File: config.mk
export PLATFORM = ihp-sg13g2
export DESIGN_NAME = muldiv
export DESIGN_NICKNAME = d
export VERILOG_FILES = /design/src/rtl/muldiv_pkg.sv /design/src/rtl/muldiv_div_step.sv /design/src/rtl/muldiv.sv
export SDC_FILE = /design/constraint.sdc
export NUM_CORES = 1
export LEC_CHECK = 0
export ABC_AREA = 1
export ABC_CLOCK_PERIOD_IN_PS = 5750
export CELL_PAD_IN_SITES_DETAIL_PLACEMENT = 0
export CELL_PAD_IN_SITES_GLOBAL_PLACEMENT = 1
export CORE_AREA = 18 18 272 275
export CTS_CLUSTER_DIAMETER = 120
export CTS_CLUSTER_SIZE = 6
export DETAILED_ROUTE_END_ITERATION = 7
export DIE_AREA = 0 0 290 293
export DONT_BUFFER_PORTS = 1
export PLACE_DENSITY = 0.81
export SLEW_MARGIN = 20
export SYNTH_ARGS = -nofsm -noshare
export SYNTH_HDL_FRONTEND = slang
export SYNTH_SLANG_ARGS = --single-unit
File: constraint.sdc
create_clock -name clk -period 5.75 [get_ports clk]
set_input_delay 0.2875 -clock clk [delete_from_list [all_inputs] [get_ports clk]]
set_output_delay 0.2875 -clock clk [all_outputs]
set_load 0.005 [all_outputs]
File: src/rtl/muldiv_pkg.sv
// Shared types and constants for the RV32M multiply/divide unit.
package muldiv_pkg;

    typedef logic [31:0] word_t;

    typedef enum logic [3:0] {
        MULDIV_CTRL_MUL    = 4'd0,
        MULDIV_CTRL_MULH   = 4'd1,
        MULDIV_CTRL_MULHSU = 4'd2,
        MULDIV_CTRL_MULHU  = 4'd3,
        MULDIV_CTRL_DIV    = 4'd4,
        MULDIV_CTRL_DIVU   = 4'd5,
        MULDIV_CTRL_REM    = 4'd6,
        MULDIV_CTRL_REMU   = 4'd7
    } muldiv_ctrl_t;

    typedef enum logic [1:0] {
        ST_IDLE = 2'd0,
        ST_CALC = 2'd1,
        ST_FIX  = 2'd2,
        ST_DONE = 2'd3
    } muldiv_state_t;

    localparam int unsigned ITER_COUNT    = 32;
    localparam word_t       DIV_BY_ZERO_Q = 32'hFFFF_FFFF;
    localparam word_t       INT_MIN       = 32'h8000_0000;

    function automatic word_t abs_w(input word_t v);
        return v[31] ? (~v + 32'd1) : v;
    endfunction

endpackage

File: src/rtl/muldiv_div_step.sv
// One combinational restoring-division step: shift in a dividend bit, subtract if it fits.
module div_step
    import muldiv_pkg::*;
(
    input  word_t rem_in,
    input  word_t divisor,
    input  logic  dividend_bit,
    output word_t rem_out,
    output logic  q_bit
);

    logic [32:0] trial;
    logic [32:0] diff;

    // rem_in < divisor always holds, so a borrow shows up as diff[32].
    always_comb begin
        trial   = {rem_in, dividend_bit};
        diff    = trial - {1'b0, divisor};
        q_bit   = ~diff[32];
        rem_out = q_bit ? diff[31:0] : trial[31:0];
    end

endmodule

File: src/rtl/muldiv.sv
// Multi-cycle RV32M multiply/divide unit with valid/ready on both sides.
// MULDIV_DSP_MUL_EN: multiplies become a single-cycle 33x33 signed multiply.
module muldiv
    import muldiv_pkg::*;
(
    input  logic              clk,
    input  logic              rst_n,
    input  muldiv_ctrl_t      ctrl,
    input  logic [1:0][31:0]  in,
    input  logic              in_valid,
    output logic              in_ready,
    output logic [31:0]       out,
    output logic              out_valid,
    input  logic              out_ready
);

    muldiv_state_t state, state_nxt;
    muldiv_ctrl_t  op;
    logic [5:0]    cnt;
    word_t         acc_hi, acc_lo, opb;
    logic          neg;
    word_t         res;

    word_t  a, b, a_mag, b_mag, special_res, fix_res;
    logic   is_mul_in, is_div_in, special, neg_in, op_is_mul;
    word_t  step_rem;
    logic   step_q;

    always_comb begin
        a = in[0];
        b = in[1];
    end

    // ---------------- request decode ----------------
`ifdef MULDIV_DSP_MUL_EN
    logic signed [32:0] dsp_a, dsp_b;
    logic signed [65:0] dsp_p;
    word_t              dsp_res;

    always_comb begin
        dsp_a   = {(ctrl == MULDIV_CTRL_MULH || ctrl == MULDIV_CTRL_MULHSU) & a[31], a};
        dsp_b   = {(ctrl == MULDIV_CTRL_MULH) & b[31], b};
        dsp_p   = dsp_a * dsp_b;
        dsp_res = (ctrl == MULDIV_CTRL_MUL) ? dsp_p[31:0] : dsp_p[63:32];
    end
`endif

    always_comb begin
        is_mul_in   = ctrl inside {MULDIV_CTRL_MUL, MULDIV_CTRL_MULH,
                                   MULDIV_CTRL_MULHSU, MULDIV_CTRL_MULHU};
        is_div_in   = ctrl inside {MULDIV_CTRL_DIV, MULDIV_CTRL_DIVU,
                                   MULDIV_CTRL_REM, MULDIV_CTRL_REMU};
        a_mag       = a;
        b_mag       = b;
        neg_in      = 1'b0;
        special     = 1'b0;
        special_res = '0;
        case (ctrl)
            MULDIV_CTRL_MULH,
            MULDIV_CTRL_DIV: begin
                a_mag  = abs_w(a);
                b_mag  = abs_w(b);
                neg_in = a[31] ^ b[31];
            end
            MULDIV_CTRL_MULHSU: begin
                a_mag  = abs_w(a);
                neg_in = a[31];
            end
            MULDIV_CTRL_REM: begin
                a_mag  = abs_w(a);
                b_mag  = abs_w(b);
                neg_in = a[31];
            end
            default: ;
        endcase
        if (!is_mul_in && !is_div_in) begin
            special = 1'b1;
        end else if (is_div_in && b == '0) begin
            special     = 1'b1;
            special_res = (ctrl == MULDIV_CTRL_DIV || ctrl == MULDIV_CTRL_DIVU)
                          ? DIV_BY_ZERO_Q : a;
        end else if ((ctrl == MULDIV_CTRL_DIV || ctrl == MULDIV_CTRL_REM)
                     && a == INT_MIN && b == '1) begin
            special     = 1'b1;
            special_res = (ctrl == MULDIV_CTRL_DIV) ? INT_MIN : '0;
        end
`ifdef MULDIV_DSP_MUL_EN
        else if (is_mul_in) begin
            special     = 1'b1;
            special_res = dsp_res;
        end
`endif
    end

    // ---------------- FSM ----------------
    always_ff @(posedge clk) begin
        if (!rst_n) state <= ST_IDLE;
        else        state <= state_nxt;
    end

    always_comb begin
        state_nxt = state;
        case (state)
            ST_IDLE: if (in_valid) state_nxt = special ? ST_DONE : ST_CALC;
            ST_CALC: if (cnt == '0) state_nxt = ST_FIX;
            ST_FIX:  state_nxt = ST_DONE;
            ST_DONE: if (out_ready) state_nxt = ST_IDLE;
            default: state_nxt = ST_IDLE;
        endcase
    end

    always_comb begin
        in_ready  = (state == ST_IDLE);
        out_valid = (state == ST_DONE);
        out       = res;
    end

    // ---------------- datapath ----------------
    // acc_hi/acc_lo hold {product hi, multiplier/product lo} for multiplies and
    // {partial remainder, dividend/quotient shift register} for divides.
    assign op_is_mul = op inside {MULDIV_CTRL_MUL, MULDIV_CTRL_MULH,
                                  MULDIV_CTRL_MULHSU, MULDIV_CTRL_MULHU};

    div_step u_div_step (
        .rem_in       (acc_hi),
        .divisor      (opb),
        .dividend_bit (acc_lo[31]),
        .rem_out      (step_rem),
        .q_bit        (step_q)
    );

`ifndef MULDIV_DSP_MUL_EN
    logic [32:0] mul_sum;
    logic [63:0] prod;

    always_comb begin
        mul_sum = acc_lo[0] ? ({1'b0, acc_hi} + {1'b0, opb}) : {1'b0, acc_hi};
        prod    = neg ? (~{acc_hi, acc_lo} + 64'd1) : {acc_hi, acc_lo};
    end
`endif

    always_comb begin
        fix_res = '0;
        case (op)
`ifndef MULDIV_DSP_MUL_EN
            MULDIV_CTRL_MUL:    fix_res = prod[31:0];
            MULDIV_CTRL_MULH,
            MULDIV_CTRL_MULHSU,
            MULDIV_CTRL_MULHU:  fix_res = prod[63:32];
`endif
            MULDIV_CTRL_DIV,
            MULDIV_CTRL_DIVU:   fix_res = neg ? (~acc_lo + 32'd1) : acc_lo;
            MULDIV_CTRL_REM,
            MULDIV_CTRL_REMU:   fix_res = neg ? (~acc_hi + 32'd1) : acc_hi;
            default:            fix_res = '0;
        endcase
    end

    always_ff @(posedge clk) begin
        if (!rst_n) begin
            op     <= MULDIV_CTRL_MUL;
            cnt    <= '0;
            acc_hi <= '0;
            acc_lo <= '0;
            opb    <= '0;
            neg    <= 1'b0;
            res    <= '0;
        end else begin
            case (state)
                ST_IDLE: if (in_valid) begin
                    op  <= ctrl;
                    neg <= neg_in;
                    cnt <= 6'(ITER_COUNT);
                    if (special) begin
                        res <= special_res;
                    end else begin
                        acc_hi <= '0;
                        opb    <= is_mul_in ? a_mag : b_mag;
                        acc_lo <= is_mul_in ? b_mag : a_mag;
                    end
                end
                ST_CALC: if (cnt != '0) begin
                    cnt <= cnt - 6'd1;
`ifndef MULDIV_DSP_MUL_EN
                    if (op_is_mul) begin
                        {acc_hi, acc_lo} <= {mul_sum, acc_lo[31:1]};
                    end else
`endif
                    begin
                        acc_hi <= step_rem;
                        acc_lo <= {acc_lo[30:0], step_q};
                    end
                end
                ST_FIX:  res <= fix_res;
                default: ;
            endcase
        end
    end

`ifdef MULDIV_DSP_MUL_EN
    logic unused_ok;
    assign unused_ok = op_is_mul ^ dsp_p[65] ^ dsp_p[64];
`endif

endmodule

==> results.toml, run 1 <==
[min_path]
hp-class = "input pin to flip-flop"

[clocking]
cts_sinks = 141
clk_pin_slew_ns = 0.03
htreeDepth = 5
clock_path_buffers = 3
clk_latency_ns = 0.39
cts_tree = "done"
cts-root-buf = "buf_8"
ctsResizeCount = 0
cts_buffers = 49

[die]
die-width_um = 290
start_util_pct = 44.60
dieArea_sq_um = 84970
die_h_um = 293
boundaryPins = 106
coreArea_sq_um = 64190
rows = 67
nWellTaps = 0

[setup_path]
crit_slowest_cell = "a21oi_1"
crit_required_ns = 6.01
path_delay_family = "simple AND/OR/NAND/NOR gates"
worstPathBufferInverterCount = 8
crit_type = "flip-flop to flip-flop"
end_kind = "flip-flop"
cp_common_cell = "nor2_2"
cp_max_fo = 8
startpoint_type = "flip-flop"
arrival_ns = 4.43
critPathMaxStageDelay_ns = 0.22

[placed_design]
gp_congestion = 0.5425
port_buffers = 0
dp.cells = 2610
dpl.hpwl_mm = 62.71
dp_slack_ns = 1.475

[yosys]
syn_inst = 2512
ys_warn_count = 1
syn_area_sq_um = 28630
syn-mean-instance-area_sq_um = 11.40
yosysUniqueCellTypes = 38
synth_flop_cell = "dfrbpq_1"
ys_ff_latch = 141
synth_seq_area_share_pct = 24.13

[power]
seq_power_share_pct = 32.8
pwr-share-comb_pct = 46.6
p_leak_nw = 2263
sw_frac_of_total_pct = 42.45
irDropWorstVdd_mv = 3.481
power.density_nw_per_um2 = 202.5
p_int_mw = 3.431
p_clk_share_pct = 20.6
power_switching_mw = 2.533

[drt]
drt_pass1_iterations = 5
drtAntennaViolNets = 0
wl_metal2_mm = 35.93
routed_wirelength_mm = 75.70
dr_wl_metal4_mm = 5.636
drc = 0
wl_metal3_mm = 34.07
routed_via_density = 6.326
topRoutingLayerUsed = "Metal5"
vias = 16916
wire_per_inst_um = 28.31
drt-initial-drc-count = 1233

[timing]
max_clock_freq_ghz = 0.2396
drv_fanout = 1
slew_headroom_pct = 60.87
fin_ws_ns = 1.577
min_period_ns = 4.173
rsz0062_at_grt = "no"
setup_viol = 0
tns_ns = 0
final-max-slew-violation-count = 0
hold_viol_final = 0
worst_slew_pin_slew_ns = 0.9811
fin_worst_skew_ns = 0.01601
min_period_over_period_pct = 72.57

[global_routing]
grt_max_degree = 87
grt_pass1_vias = 16024
grt_antenna_before_repair = 0
track_usage_pct = 11.57
grt_pass1_wl_mm = 113.2
grt.overflow.total = 0

[finish]
diodes = 0
nFillCells = 4145
fin_nets = 2735
final_layout_size_suffix_gt1_share_pct = 6.432
multi_input_comb_area_sq_um = 16980
layout.area.seq_sq_um = 6907
final_common_cell = "nand2_1"
area_growth_pct = 2.915
layout_common_cells = "482 x nand2_1, 392 x a21oi_1, 260 x o21ai_1"
fin_cells = 2674

[run]
drv_cap = 0

[run_status]
violations = "max-fanout violations"
status = "finished, violations left"
## kinds of logic after synthesis
group	Yosys count	synth area share [%]
AND/OR/NAND/NOR	1063	30.71
AO/OA/AOI/OAI	712	23.12
buffers and inverters	488	16.55
flip-flops	141	24.13
XOR/XNOR	104	5.273
multiplexers	3	0.1901
other	1	0.02535
## power groups by stage
stage	Clock [mW]	Combinational [mW]	Sequential (mW)
after floorplan	0	2.45	1.83
after global placement	0	2.68	1.97
after detailed placement	0	2.72	1.97
after CTS	1.24	2.74	1.96
after global routing	1.29	3.09	1.99
final	1.23	2.78	1.96
## worst register-to-register path: cells and delay by family, from the launching register on
kind	cells	stage delay (ns)
buffers and inverters	8	0.64
and+or+nand+nor	30	2.84
AOI/OAI and AO/OA	3	0.38
DFF	1	0.20
## state kept, by name (all words and copies together), names as in the netlist
register and cells:
neg 1, out 32, acc_lo 32, cnt 6, acc_hi 32, op 4, state 2, opb 32
## what timing repair did
action,in CTS,in global routing
hold buffers,1,1
hold endpoints to repair,1,2
setup buffers,0,0
## final cells by class
cell class | count | area share [%]
clock inverter | 13 | 0.2402
multi-input combinational | 1882 | 57.61
clock buffer | 49 | 5.105
inverter | 271 | 5.702
sequential | 141 | 23.44
timing repair buffer | 177 | 4.421
tie | 141 | 3.473
## through the flow
stage	cell area [sq um]	utilization [%]	power, mW	hold slack (ns)
global route	29460	45.90	6.375	0.002567
finish	29460	45.90	5.966	0.006649
global placement	27860	43.40	4.649	0.2939
floorplan	29650	-	4.278	0.2806
detailed placement	27860	43.40	4.693	0.2973
CTS	29450	45.88	5.937	0.002097
## synth_stat cells, types with 20 or more instances
master,number,share of area (%)
nand4_1,20,0.76
xnor2_1,80,4.1
inv_2,32,0.81
nand2b_1,44,1.4
nand2_1,482,12
nand3_1,168,5.3
nand2_2,24,0.91
nor2b_1,31,0.98
xor2_1,24,1.2
a21o_1,21,0.93
inv_1,220,4.2
o21ai_1,260,8.2
a22oi_1,35,1.3
a21oi_1,392,12
nor2_1,170,4.3
buf_8,52,4.3
nand3b_1,24,1.1
buf_1,120,3.0
dfrbpq_1,141,24
nor2_2,33,1.3
nor3_1,33,1.0
## per-layer routing
layer	up-vias	track usage, %
Metal1	8470	-
Metal2	7733	27.68
Metal3	705	18.49
Metal4	8	1.223
Metal5	-	0.02410
## path summary, 6_finish.rpt
path	from	depth (start not counted)	end	slack (ns)
hold reg to reg	cnt[2]	2	cnt[2]	0.31
setup / recovery	acc_lo[1]	41	out[4]	1.58
hold / removal	rst_n	2	acc_lo[11]	0.007
setup reg to reg	acc_lo[1]	41	out[4]	1.58
(Power assumes the default switching activity.)
==> inputs of run 2 (changes only) <==
- ABC_CLOCK_PERIOD_IN_PS: 5750 -> 3700
- PLACE_DENSITY: 0.81 -> 0.84
- clock period: 5.75 -> 3.7 ns (I/O delays scaled with it)
==> run 2 against run 1 <==
The flow still finishes with violations (max-fanout violations). Register-to-register slack lost 1.5 ns. Total power rose by 65%. Worst setup slack worse by 1.5 ns. Critical path type is now input pin to flip-flop. Largest power group unchanged.
==> results.toml, run 2 (same netlist as run 1, synthesis figures left out) <==
[run_status]
status = "finished, violations left"
violations = "max-fanout violations"

[clocking]
clock_path_buffers = 3
clk_pin_slew_ns = 0.03
cts_tree = "done"
cts-root-buf = "buf_8"
cts_sinks = 141
cts_buffers = 49
clk_latency_ns = 0.38
htreeDepth = 5

[min_path]
min_from = "in[63]"
holdPathEnd = "out[29]"
hp-class = "input pin to flip-flop"
hold-path-cell-count = 3

[setup_path]
cp_common_cell = "buf_1"
reg2reg_to = "out[19]"
arrival_ns = 3.89
cp_max_fo = 4
crit_type = "input pin to flip-flop"
rrSetupSlack_ns = 0.07
r2r-start = "acc_lo[0]"
crit_required_ns = 3.96
startpoint_type = "input pin"
ff2ff_path_depth = 42
crit_slowest_cell = "or2_2"
end_kind = "flip-flop"
critPathMaxStageDelay_ns = 0.17

[die]
nWellTaps = 0
die_h_um = 293
die-width_um = 290
boundaryPins = 106
dieArea_sq_um = 84970
rows = 67
start_util_pct = 44.60
coreArea_sq_um = 64190

[power]
p_leak_nw = 2151
irDropWorstVdd_mv = 13.00
power.density_nw_per_um2 = 311.5

[run]
drv_cap = 0

[drt]
vias = 18378
wl_metal3_mm = 35.15
wl_metal2_mm = 37.99
routed_via_density = 6.335
drtAntennaViolNets = 0
drc = 0
dr_wl_metal4_mm = 6.938
drt-initial-drc-count = 1464
routed_wirelength_mm = 80.23
wire_per_inst_um = 27.66
drt_pass1_iterations = 5

[timing]
max_clock_freq_ghz = 0.2750
drv_fanout = 1
slew_headroom_pct = 81.58
setup_viol = 0
worst_slew_pin_slew_ns = 0.4620
whs_ns = 0.02773
final-max-slew-violation-count = 0
rsz0062_at_grt = "yes"
fin_worst_skew_ns = 0.009813
hold_viol_final = 0
min_period_over_period_pct = 98.27
min_period_ns = 3.636
tns_ns = 0

[global_routing]
grt_pass1_wl_mm = 114.9
grt_max_degree = 44
track_usage_pct = 11.79
grt.overflow.total = 0
grt_antenna_before_repair = 1
grt_pass1_vias = 16388

[finish]
layout_common_cells = "453 x nand2_1, 384 x a21oi_1, 358 x buf_1"
fin_nets = 2962
final_layout_size_suffix_gt1_share_pct = 9.031
final_common_cell = "nand2_1"
area_growth_pct = 10.60
fin_cells = 2901
diodes = 0

[placed_design]
dpl.hpwl_mm = 63.92
port_buffers = 0
dp.cells = 2651
gp_congestion = 0.5686
==> run 2: cell types whose count changed in the layout (fill, tap and decap cells not counted), moves of 9 or more <==
| cell | delta |
|---|---|
| buf_2 | +16 |
| buf_1 | +183 |
| nand2_1 | -29 |
| buf_8 | +11 |
| buf_4 | +9 |
| nand2_2 | +29 |
==> run 2: timing repair <==
item / in CTS / in global routing
hold endpoints to repair: 50 / 0
hold buffers: 10 / 0
setup buffers: 0 / 172
endpoints found under the setup margin: 0 / 98
gates resized for setup: 0 / 81
==> run 2: worst max path at each step <==
stage               slack [ns]    from          to
floorplan                 0.51  in[34]   acc_lo[2]
global placement          0.05   in[1]   acc_lo[0]
detailed placement       -0.25   in[1]   acc_hi[4]
CTS                       0.09  opb[0]   acc_hi[0]
global route             -0.18  in[34]     opb[25]
finish                    0.06  in[32]  acc_lo[25]
==> run 2: power breakdown <==
| part | total (mW) | internal, mW | switching [mW] |
|---|---|---|---|
| clock network | 1.89 | 1.29 | 0.598 |
| logic | 4.90 | 1.72 | 3.18 |
| registers | 3.07 | 2.71 | 0.368 |
| total | 9.86 | 5.72 | 4.14 |
==> run 2: through the flow <==
step	cell area, sq um	power (mW)	worst slack [ns]	utilization (%)
after floorplan	29650	6.648	0.5124	-
after global placement	28300	7.458	0.05133	44.10
after detailed placement	28310	7.507	-0.2500	44.11
after CTS	30050	9.430	0.09216	46.82
after global routing	31660	10.49	-0.1804	49.33
final	31660	9.864	0.06398	49.33
==> run 2: layout make-up <==
type,instances,area [sq um]
timing repair buffer,404,3297
clock buffer,49,1504
clock inverter,13,70.76
tie,141,1023
sequential,141,6920
multi-input combinational,1882,17170
inverter,271,1680
fill,4049,32520
==> run 2: critical path: cells and delay by family <==
kind / cells / cell delay (ns)
xor gates and xnor gates: 1 / 0.17
buffers and inverters: 24 / 1.51
AOI/OAI and AO/OA: 3 / 0.25
and+or+nand+nor: 19 / 1.79
==> run 2: metal layers <==
| layer | share of wire (%) | track usage, % |
|---|---|---|
| Metal2 | 47 | 29.18 |
| Metal4 | 8.6 | 0.7368 |
| Metal5 | 0.19 | 0 |
| Metal3 | 44 | 18.49 |
==> inputs of run 3 (changes only) <==
==> constraint.sdc (replaced) <==
create_clock -name clk -period 3.7 [get_ports clk]
set_input_delay 0.925 -clock clk [delete_from_list [all_inputs] [get_ports clk]]
set_output_delay 0.925 -clock clk [all_outputs]
set_load 0.005 [all_outputs]
==> run 3 against run 2 <==
Clock power about the same. The run ends with max-fanout violations, negative setup slack unresolved. Non-clock buffer count is 42 higher. Largest cell class unchanged. Fmax down 5.6%. Clock skew rose by 0.0017 ns.
==> results.toml, run 3 (same netlist as run 1, synthesis figures left out) <==
[run_status]
status = "finished, violations left"
violations = "max-fanout violations, negative setup slack"

[drt]
drc = 0
routed_wirelength_mm = 80.72
dr_wl_metal4_mm = 7.866
routed_via_density = 6.262
vias = 18428
wl_metal3_mm = 34.84
wl_metal2_mm = 37.97
drtAntennaViolNets = 0
wire_per_inst_um = 27.43
drt-initial-drc-count = 1659
drt_pass1_iterations = 5

[timing]
fin_ws_ns = -0.1531
rsz0062_at_grt = "yes"
max_clock_freq_ghz = 0.2595
hold_viol_final = 0
min_period_over_period_pct = 104.1
slew_headroom_pct = 77.64
fin_worst_skew_ns = 0.01150
setup_viol = 117
worst_slew_pin_slew_ns = 0.5607
drv_fanout = 1
whs_ns = 0.3037
min_period_ns = 3.853
final-max-slew-violation-count = 0

[clocking]
cts_hold_buf = 0
cts_sinks = 141
clock_path_buffers = 3
cts_buffers = 49
htreeDepth = 5
clk_pin_slew_ns = 0.03
cts_tree = "done"
cts-root-buf = "buf_8"
clk_latency_ns = 0.38

[placed_design]
gp_congestion = 0.5879
dpl.hpwl_mm = 64.32
dp_slack_ns = -0.4000
port_buffers = 0
dp.cells = 2741
placed_cell_area_sq_um = 29320

[finish]
final_layout_size_suffix_gt1_share_pct = 14.27
area_growth_pct = 18.04
final_common_cell = "nand2_1"
fin_cells = 2943
fin_util_pct = 52.65
layout_common_cells = "425 x nand2_1, 351 x buf_1, 331 x a21oi_1"
diodes = 0
fin_nets = 3004
design_area_sq_um = 33800

[die]
nWellTaps = 0
coreArea_sq_um = 64190
rows = 67
start_util_pct = 44.60
boundaryPins = 106
dieArea_sq_um = 84970
die_h_um = 293
die-width_um = 290

[power]
seq_power_share_pct = 28.2
sw_frac_of_total_pct = 40.25
pwr-share-comb_pct = 54.4
p_leak_nw = 2083
irDropWorstVdd_mv = 6.729
power.density_nw_per_um2 = 321.2
p_int_mw = 6.485
power_switching_mw = 4.369
p_clk_share_pct = 17.4

[global_routing]
grt_pass1_wl_mm = 115.6
grt.overflow.total = 0
grt_antenna_before_repair = 0
track_usage_pct = 11.77
grt_max_degree = 87
grt_pass1_vias = 16737

[setup_path]
arrival_ns = 4.10
crit_slowest_cell = "nand4_1"
crit_type = "input pin to flip-flop"
startpoint_type = "input pin"
cp_common_cell = "nor2_2"
cp_max_fo = 8
end_kind = "flip-flop"
critPathMaxStageDelay_ns = 0.16
crit_required_ns = 3.95

[run]
drv_cap = 0

[min_path]
hp-class = "flip-flop to flip-flop"
[run 3: power groups by stage]
stage	Sequential, mW	Clock (mW)	Combinational (mW)
6_report	3.06	1.89	5.91
5_1_grt	3.10	1.97	6.42
2_1_floorplan	2.84	0	3.82
4_1_cts	3.05	1.89	4.68
3_5_place_dp	3.07	0	4.63
3_3_place_gp	3.05	0	4.55
[run 3: worst paths after layout]
check	from	endpoint	slack [ns]	depth (start not counted)
max	in[0]	acc_lo[17]	-0.15	36
min	cnt[3]	cnt[3]	0.30	2
max reg2reg	acc_hi[0]	acc_hi[8]	-0.11	47
min reg2reg	cnt[3]	cnt[3]	0.30	2
[run 3: worst max-delay path: cells and delay by family]
| family | cells | cell delay, ns |
|---|---|---|
| AND/OR/NAND/NOR | 25 | 2.48 |
| AO/OA/AOI/OAI | 2 | 0.16 |
| buffers and inverters | 9 | 0.51 |
[run 3: repair_timing]
| action | in CTS | in global routing |
|---|---|---|
| endpoints found under the setup margin | 13 | 129 |
| setup buffers | 3 | 138 |
| resized for setup | 3 | 258 |
| pin swaps | 1 | 102 |
[run 3: stage by stage]
step | setup TNS, ns | total power, mW
floorplan | -3.600 | 6.664
global placement | -31.22 | 7.603
detailed placement | -40.40 | 7.699
CTS | 0 | 9.622
global route | -30.92 | 11.50
finish | -7.168 | 10.86
[run 3: cell type report]
cell class,count,area [sq um]
Clock buffer,49,1504
Clock inverter,13,70.76
Fill cell,3879,30390
Inverter,271,1736
Multi-Input combinational cell,1882,17610
Sequential cell,141,6918
Tie cell,141,1023
Timing Repair Buffer,446,4933
[run 3: metal layers]
layer	track usage [%]	vias to the layer above	share of wire (%)
Metal2	28.92	8422	47
Metal1	-	9031	-
Metal3	18.28	966	43
Metal4	1.208	9	9.7
Metal5	0	-	0.058
